===== src/rtl/tri_edge_walker_if.sv =====
// Pixel-stream interface between the triangle edge walker (master) and the
// fragment shader or testbench (slave).
//
// Valid/ready semantics: the master raises out_valid with a pixel and holds
// every pixel field stable until the cycle where out_valid && out_ready is
// sampled high on a rising clk edge. That edge transfers the pixel. The slave
// may change out_ready freely. out_valid never depends combinationally on
// out_ready.
//
// Signals
//   start, x0..x2, y0..y2 : triangle request (slave -> master)
//   busy, done            : walk status (master -> slave)
//   out_valid, out_ready  : pixel handshake
//   px, py, visible, ua, va, wa, a, last : pixel payload (master -> slave)
//   dbg_state             : walker FSM state encoding, for observation only
interface tri_edge_walker_if #(
  parameter int XW = 10,
  parameter int YW = 9
);
  logic          start;
  logic [XW-1:0] x0, x1, x2;
  logic [YW-1:0] y0, y1, y2;
  logic          busy;
  logic          out_valid;
  logic          out_ready;
  logic [XW-1:0] px;
  logic [YW-1:0] py;
  logic          visible;
  logic [17:0]   ua, va, wa;
  logic [18:0]   a;
  logic          last;
  logic          done;
  logic [2:0]    dbg_state;

  modport master (
    input  start, x0, x1, x2, y0, y1, y2, out_ready,
    output busy, out_valid, px, py, visible, ua, va, wa, a, last, done,
           dbg_state
  );

  modport slave (
    output start, x0, x1, x2, y0, y1, y2, out_ready,
    input  busy, out_valid, px, py, visible, ua, va, wa, a, last, done,
           dbg_state
  );
endinterface


===== src/rtl/tri_edge_walker.sv =====
// Triangle edge walker. It latches three screen-space vertices on start and
// sets up the three edge functions. It then walks the whole H_RES x V_RES frame
// in raster order and emits one pixel per handshake. Each pixel carries the
// edge values (ua/va/wa) and twice the triangle area (a).
//
// Ports
//   clk : rising-edge clock
//   rst : synchronous active-high reset
//   bus : tri_edge_walker_if master modport (request, status, pixel stream)
module tri_edge_walker #(
  parameter int H_RES = 640,
  parameter int V_RES = 480,
  parameter int XW    = 10,
  parameter int YW    = 9
) (
  input  logic             clk,
  input  logic             rst,
  tri_edge_walker_if.master bus
);

  localparam int DW = ((XW > YW) ? XW : YW) + 2;  // signed vertex difference
  localparam int PW = 2 * DW + 2;                 // setup product width
  localparam logic [XW-1:0] X_LAST = XW'(H_RES - 1);
  localparam logic [YW-1:0] Y_LAST = YW'(V_RES - 1);

  typedef enum logic [2:0] {
    IDLE   = 3'd0,
    SETUP0 = 3'd1,
    SETUP1 = 3'd2,
    WALK   = 3'd3,
    DONE   = 3'd4
  } state_t;

  state_t state;

  logic [XW-1:0]        vx0, vx1, vx2;
  logic [YW-1:0]        vy0, vy1, vy2;
  logic signed [DW-1:0] dxu, dyu, dxv, dyv, dxw, dyw;
  // Current-pixel edges, row-start edges, per-pixel and per-row steps.
  logic signed [20:0]   eu, ev, ew, ru, rv, rw;
  logic signed [20:0]   sxu, sxv, sxw, syu, syv, syw;

  // Edge value at the origin: E(0;A,B) = Ay*(Bx-Ax) - Ax*(By-Ay).
  function automatic logic signed [20:0] edge_at_origin(
    input logic [XW-1:0]        ax,
    input logic [YW-1:0]        ay,
    input logic signed [DW-1:0] dx,
    input logic signed [DW-1:0] dy
  );
    logic signed [PW-1:0] axs, ays, dxs, dys, e;
    axs = $signed(PW'(ax));
    ays = $signed(PW'(ay));
    dxs = PW'(dx);
    dys = PW'(dy);
    e   = ays * dxs - axs * dys;
    return e[20:0];
  endfunction

  // Non-negative edge clipped to the 18-bit output field.
  function automatic logic [17:0] sat18(input logic signed [20:0] e);
    return (e[20:18] != 3'd0) ? 18'h3FFFF : e[17:0];
  endfunction

  // {visible, ua, va, wa}; edge fields are zeroed outside the triangle.
  function automatic logic [54:0] pix_out(input logic signed [20:0] u,
                                          input logic signed [20:0] v,
                                          input logic signed [20:0] w);
    logic vis;
    vis = !u[20] && !v[20] && !w[20];
    return vis ? {1'b1, sat18(u), sat18(v), sat18(w)} : 55'd0;
  endfunction

  logic signed [20:0] eu0, ev0, ew0, s0, abs_s;
  logic signed [20:0] eu0n, ev0n, ew0n;
  logic signed [20:0] sxu0, sxv0, sxw0, syu0, syv0, syw0;
  logic               neg;
  logic               x_wrap, y_end;
  logic signed [20:0] nu, nv, nw;
  logic [XW-1:0]      nx;
  logic [YW-1:0]      ny;

  always_comb begin
    eu0   = edge_at_origin(vx1, vy1, dxu, dyu);
    ev0   = edge_at_origin(vx2, vy2, dxv, dyv);
    ew0   = edge_at_origin(vx0, vy0, dxw, dyw);
    s0    = eu0 + ev0 + ew0;
    // Clockwise winding gives a negative area; flip everything so the
    // inside of the triangle is always the non-negative half-plane.
    neg   = s0[20];
    abs_s = neg ? -s0 : s0;
    eu0n  = neg ? -eu0 : eu0;
    ev0n  = neg ? -ev0 : ev0;
    ew0n  = neg ? -ew0 : ew0;
    sxu0  = neg ? -21'(dyu) : 21'(dyu);
    sxv0  = neg ? -21'(dyv) : 21'(dyv);
    sxw0  = neg ? -21'(dyw) : 21'(dyw);
    syu0  = neg ? 21'(dxu) : -21'(dxu);
    syv0  = neg ? 21'(dxv) : -21'(dxv);
    syw0  = neg ? 21'(dxw) : -21'(dxw);

    x_wrap = (bus.px == X_LAST);
    y_end  = (bus.py == Y_LAST);
    nu = x_wrap ? ru + syu : eu + sxu;
    nv = x_wrap ? rv + syv : ev + sxv;
    nw = x_wrap ? rw + syw : ew + sxw;
    nx = x_wrap ? '0 : bus.px + 1'b1;
    ny = x_wrap ? bus.py + 1'b1 : bus.py;
  end

  assign bus.dbg_state = state;

  always_ff @(posedge clk) begin
    if (rst) begin
      state         <= IDLE;
      bus.busy      <= 1'b0;
      bus.out_valid <= 1'b0;
      bus.last      <= 1'b0;
      bus.done      <= 1'b0;
      bus.visible   <= 1'b0;
      bus.px        <= '0;
      bus.py        <= '0;
      bus.ua        <= '0;
      bus.va        <= '0;
      bus.wa        <= '0;
      bus.a         <= '0;
    end else begin
      case (state)
        IDLE: begin
          bus.done <= 1'b0;
          if (bus.start) begin
            vx0 <= bus.x0; vx1 <= bus.x1; vx2 <= bus.x2;
            vy0 <= bus.y0; vy1 <= bus.y1; vy2 <= bus.y2;
            bus.busy <= 1'b1;
            state    <= SETUP0;
          end
        end
        SETUP0: begin
          dxu <= $signed(DW'(vx2)) - $signed(DW'(vx1));
          dyu <= $signed(DW'(vy2)) - $signed(DW'(vy1));
          dxv <= $signed(DW'(vx0)) - $signed(DW'(vx2));
          dyv <= $signed(DW'(vy0)) - $signed(DW'(vy2));
          dxw <= $signed(DW'(vx1)) - $signed(DW'(vx0));
          dyw <= $signed(DW'(vy1)) - $signed(DW'(vy0));
          state <= SETUP1;
        end
        SETUP1: begin
          if (s0 == 21'sd0) begin
            bus.done <= 1'b1;
            state    <= DONE;
          end else begin
            eu <= eu0n; ev <= ev0n; ew <= ew0n;
            ru <= eu0n; rv <= ev0n; rw <= ew0n;
            sxu <= sxu0; sxv <= sxv0; sxw <= sxw0;
            syu <= syu0; syv <= syv0; syw <= syw0;
            bus.a  <= abs_s[18:0];
            bus.px <= '0;
            bus.py <= '0;
            {bus.visible, bus.ua, bus.va, bus.wa} <= pix_out(eu0n, ev0n, ew0n);
            bus.last      <= (X_LAST == '0) && (Y_LAST == '0);
            bus.out_valid <= 1'b1;
            state         <= WALK;
          end
        end
        WALK: begin
          if (bus.out_valid && bus.out_ready) begin
            if (x_wrap && y_end) begin
              bus.out_valid <= 1'b0;
              bus.last      <= 1'b0;
              bus.done      <= 1'b1;
              state         <= DONE;
            end else begin
              eu <= nu; ev <= nv; ew <= nw;
              if (x_wrap) begin
                ru <= nu; rv <= nv; rw <= nw;
              end
              bus.px   <= nx;
              bus.py   <= ny;
              bus.last <= (nx == X_LAST) && (ny == Y_LAST);
              {bus.visible, bus.ua, bus.va, bus.wa} <= pix_out(nu, nv, nw);
            end
          end
        end
        DONE: begin
          bus.done <= 1'b0;
          bus.busy <= 1'b0;
          state    <= IDLE;
        end
        default: state <= IDLE;
      endcase
    end
  end

endmodule


===== src/flat_wrapper.sv =====
// flat-port wrapper written by rule: the top's interface ports become plain ports
module tri_edge_walker_flat 
#(
  parameter int H_RES = 640,
  parameter int V_RES = 480,
  parameter int XW    = 10,
  parameter int YW    = 9
)
  (clk, rst, bus_start, bus_x0, bus_x1, bus_x2, bus_y0, bus_y1, bus_y2, bus_out_ready, bus_busy, bus_out_valid, bus_px, bus_py, bus_visible, bus_ua, bus_va, bus_wa, bus_a, bus_last, bus_done, bus_dbg_state);
  tri_edge_walker_if #(.XW(XW), .YW(YW)) bus_i ();
  input  logic clk;
  input  logic rst;
  input wire logic [$bits(bus_i.start)-1:0] bus_start;
  input wire logic [$bits(bus_i.x0)-1:0] bus_x0;
  input wire logic [$bits(bus_i.x1)-1:0] bus_x1;
  input wire logic [$bits(bus_i.x2)-1:0] bus_x2;
  input wire logic [$bits(bus_i.y0)-1:0] bus_y0;
  input wire logic [$bits(bus_i.y1)-1:0] bus_y1;
  input wire logic [$bits(bus_i.y2)-1:0] bus_y2;
  input wire logic [$bits(bus_i.out_ready)-1:0] bus_out_ready;
  output wire logic [$bits(bus_i.busy)-1:0] bus_busy;
  output wire logic [$bits(bus_i.out_valid)-1:0] bus_out_valid;
  output wire logic [$bits(bus_i.px)-1:0] bus_px;
  output wire logic [$bits(bus_i.py)-1:0] bus_py;
  output wire logic [$bits(bus_i.visible)-1:0] bus_visible;
  output wire logic [$bits(bus_i.ua)-1:0] bus_ua;
  output wire logic [$bits(bus_i.va)-1:0] bus_va;
  output wire logic [$bits(bus_i.wa)-1:0] bus_wa;
  output wire logic [$bits(bus_i.a)-1:0] bus_a;
  output wire logic [$bits(bus_i.last)-1:0] bus_last;
  output wire logic [$bits(bus_i.done)-1:0] bus_done;
  output wire logic [$bits(bus_i.dbg_state)-1:0] bus_dbg_state;
  assign bus_i.start = bus_start;
  assign bus_i.x0 = bus_x0;
  assign bus_i.x1 = bus_x1;
  assign bus_i.x2 = bus_x2;
  assign bus_i.y0 = bus_y0;
  assign bus_i.y1 = bus_y1;
  assign bus_i.y2 = bus_y2;
  assign bus_i.out_ready = bus_out_ready;
  assign bus_busy = bus_i.busy;
  assign bus_out_valid = bus_i.out_valid;
  assign bus_px = bus_i.px;
  assign bus_py = bus_i.py;
  assign bus_visible = bus_i.visible;
  assign bus_ua = bus_i.ua;
  assign bus_va = bus_i.va;
  assign bus_wa = bus_i.wa;
  assign bus_a = bus_i.a;
  assign bus_last = bus_i.last;
  assign bus_done = bus_i.done;
  assign bus_dbg_state = bus_i.dbg_state;
  tri_edge_walker #(.H_RES(H_RES), .V_RES(V_RES), .XW(XW), .YW(YW)) u_core (.clk(clk), .rst(rst), .bus(bus_i));
endmodule

===== config.mk =====
export PLATFORM = asap7
export DESIGN_NAME = tri_edge_walker_flat
export DESIGN_NICKNAME = d
export VERILOG_FILES = /design/src/rtl/tri_edge_walker_if.sv /design/src/rtl/tri_edge_walker.sv /design/src/flat_wrapper.sv
export SDC_FILE = /design/constraint.sdc
export NUM_CORES = 2
export LEC_CHECK = 0
export BUFFER_PORTS_ARGS = -buffer_cell BUFx2_ASAP7_75t_R
export CAP_MARGIN = 0
export CORE_ASPECT_RATIO = 1.75
export CORE_MARGIN = 1.2
export CORE_UTILIZATION = 45
export CORNER = TC
export DETAILED_ROUTE_END_ITERATION = 6
export PLACE_DENSITY = 0.61
export SLEW_MARGIN = 15
export SYNTH_ARGS = -nofsm -noshare
export SYNTH_HDL_FRONTEND = slang
export SYNTH_SLANG_ARGS = --single-unit

===== constraint.sdc =====
# times in ps, capacitances in fF
create_clock -name clk -period 2040 [get_ports clk]
set_input_delay 102 -clock clk [delete_from_list [all_inputs] [get_ports clk]]
set_output_delay 102 -clock clk [all_outputs]
set_load 2 [all_outputs]

==> summary.md <==
| Metric | Value |
|---|---|
| Outcome | complete, no violations |
| Syn nets | around 7400 |
| Final wirelength | about 21000 microns |
| Fill cells | approximately 9200 |
| Cts repair resizes | 0 |
| Worst setup SP type | register |
| M4 Use GR | approximately 1.5% |
| M3 Use GR | 31.0% |
| Worst-path clk slew | around 22 ps |
| Cts bufs inserted | 24 |
| Area Overhead vs Synth | 2.00% |
| Vias in the first global route | a little over 50000 |
| First-pass DRT Iterations | 5 |
| Num rows | roughly 200 |
| Max cap viols | 0 |
| Routed WL per cell | just under 3 microns |
| Gp weighted congestion | between 0.6 and 0.7 |
| FMAX | between 500 and 600 MHz |
| Critical path fanouts, max | 32 |
| # DRC | 0 |
| Number of DRC markers in iteration 0 | between 1000 and 1500 |
| Tcrit/Tclk final | between 80% and 90% |
| Worst path slowest cell | DFFHQNx1 |
| Synth unique cells | 53 |
| M2 GRT Util | between 20% and 30% |
| Clock Latency Late Sink | around 92 ps |
| All-Layer GR Usage | around an eighth |
| Most Crowded Layer GR | M3 |
| Nets | between 7000 and 8000 |
| Hold_buf cts | 0 |
| Final max-slew violation count | 0 |
| Critical path data arrival time | 1893 ps |
| # Post-CTS Setup Buffers | 0 |
| Setup-failing EPs final | 0 |
| #FFs+latches synth | approximately 420 |
| Diodes inserted | 0 |
| Setup TNS | 0 ps |
| Worst-Margin Slew | about 260 ps |
| Critical Path RT | 2111 ps |
| Die Ht | between 50 and 60 microns |
| Die width | 33.8 microns |
| Hold Path Class | in2reg |
| Clock Skew | 13.4 ps |
| Boundary Pins | approximately 160 |
| Core ar. | between 0.0015 and 0.002 sq mm |
| CP max stage delay | roughly 120 ps |
| Die ar. | around 0.0019 sq mm |
| Average cell area after synthesis | around 0.12 sq um |
| Most frequent cells in the layout | INVx1 (1216), NOR2x1 (623), FAx1 (609) |
| Mapped Area | slightly below 800 sq um |
| Initial Util | about 45% |
| Crit Path Class | reg2reg |
| Largest net degree at the start of global routing | 93 |
| Vias/cell | ~8 |
| TritonCTS clock tree | built |
| CP most frequent cell | FAx1 |
| CTS root buf | BUFx16f |
| Routed Antenna Nets | 0 |
| First-pass GRT wire length | between 30000 and 40000 microns |
| Final hold violations | 0 |
| Htree depth | 1 |
| Post-layout minimum cycle time | between 1500 and 2000 ps |
| RSZ-0062 raised after global routing | false |
| Share of cells above drive strength 1 | around a third |
| Port-buffer cells | between 150 and 200 |
| Crit end category | register |
| Vias | between 50000 and 60000 |
| Sequential share of the synthesized area | about 16% |
| Util after Layout | ~46% |
| Syn. warnings | 1 |
| Commonest non-fill, non-tap cell in the layout | INVx1 |
| Primary FF master, synth | DFFHQNx1 |
| # clock sinks | around 420 |
| DP HPWL | 17000 microns |
| CTS max path bufs | 3 |
| Slew headroom | between 15 and 20% |
| Mapped Cells | 6723 |
| FFs w/ async S/R, synth | 0% |
| GRT overflow | 0 |
==> registers in the layout, indices dropped and copies added, names as in the netlist, 11 cells and up <==
| register | count |
|---|---|
| u_core.bus.va | 18 |
| u_core.bus.ua | 18 |
| u_core.ew | 21 |
| u_core.sxw | 11 |
| u_core.dxw | 11 |
| u_core.rv | 21 |
| u_core.ru | 21 |
| u_core.sxv | 11 |
| u_core.bus.a | 19 |
| u_core.ev | 21 |
| u_core.bus.wa | 18 |
| u_core.syv | 12 |
| u_core.dxv | 11 |
| u_core.syw | 12 |
| u_core.sxu | 11 |
| u_core.rw | 21 |
| u_core.syu | 12 |
| u_core.dxu | 11 |
| u_core.eu | 21 |
==> cell type report <==
cell class	instances	area, sq um	share of cell area (%)
clock buffers	29	11.5	1.45
repair buffers	242	19.8	2.51
multi-input cells	4643	568	71.8
flip-flops and latches	415	121	15.3
clock inverters	14	2.77	0.350
well taps	506	14.8	1.87
inverters	1220	53.5	6.76
==> stage by stage <==
| stage | std cells | hold WS, ps | worst slack, ps | area, sq um |
|---|---|---|---|---|
| 3_3_place_gp | 7025 | 58.5 | 278 | 776 |
| 5_1_grt | 7069 | 25.0 | 175 | 791 |
| 6_report | 7069 | 29.7 | 219 | 791 |
| 3_5_place_dp | 7025 | 58.9 | 249 | 776 |
| 2_1_floorplan | 6723 | 55.3 | 550 | 775 |
| 4_1_cts | 7068 | 18.2 | 241 | 790 |
==> per-layer routing <==
layer | vias to the layer above | share of wire [%] | wire [microns]
M1 | 19562 | - | -
M7 | - | 0 | 0
M4 | 313 | 7.3 | 1540
M3 | 3187 | 57 | 12100
M2 | 32348 | 32 | 6670
M5 | 0 | 3.5 | 735
M6 | 0 | 0 | 0
==> path summary, 6_finish.rpt <==
check / slack, ps / from / cells after the start / end
max reg2reg: 219 / u_core.dyu[8]$_DFFE_PP_ / 36 / u_core.bus.ua[0]$_SDFFE_PP0P_
min: 30 / bus_y0[7] / 2 / u_core.vy0[7]$_DFFE_PP_
max: 219 / u_core.dyu[8]$_DFFE_PP_ / 36 / u_core.bus.ua[0]$_SDFFE_PP0P_
min reg2reg: 59 / u_core.bus.va[4]$_SDFFE_PP0P_ / 1 / u_core.bus.va[4]$_SDFFE_PP0P_
==> cells by family after synthesis <==
family / count (synthesis) / synth area share [%]
XOR/XNOR: 697 / 14.4
AND/OR/NAND/NOR: 1901 / 22.1
flip-flops: 415 / 15.6
buffers and inverters: 1665 / 11.2
AO/OA/AOI/OAI: 1282 / 18.1
adder cells (fa/ha/maj): 763 / 18.6
==> worst max-delay path: cells and delay by family, from the launching register on <==
| kind | cells | cell delay (ps) |
|---|---|---|
| buf+inv | 8 | 279 |
| xor+xnor | 1 | 52 |
| fa+ha+maj | 12 | 647 |
| compound gates | 8 | 323 |
| simple gates | 7 | 351 |
| flops | 1 | 123 |
==> Yosys cell counts, drive strengths merged, types with 164 or more instances <==
cell / count / area share (%)
INV: 1220 / 6.9
NOR2: 624 / 7.0
FA: 609 / 16
XNOR2: 524 / 11
AO21: 512 / 5.8
BUF: 445 / 4.3
DFFHQN: 415 / 16
OR2: 279 / 3.1
NAND2: 263 / 3.0
AND2: 250 / 2.8
OA21: 238 / 3.1
XOR2: 173 / 3.6
AND3: 164 / 1.9
Power is left out: the tool's default activity adds up to more than one toggle a clock period on the data nets, which glitch-free logic cannot reach.
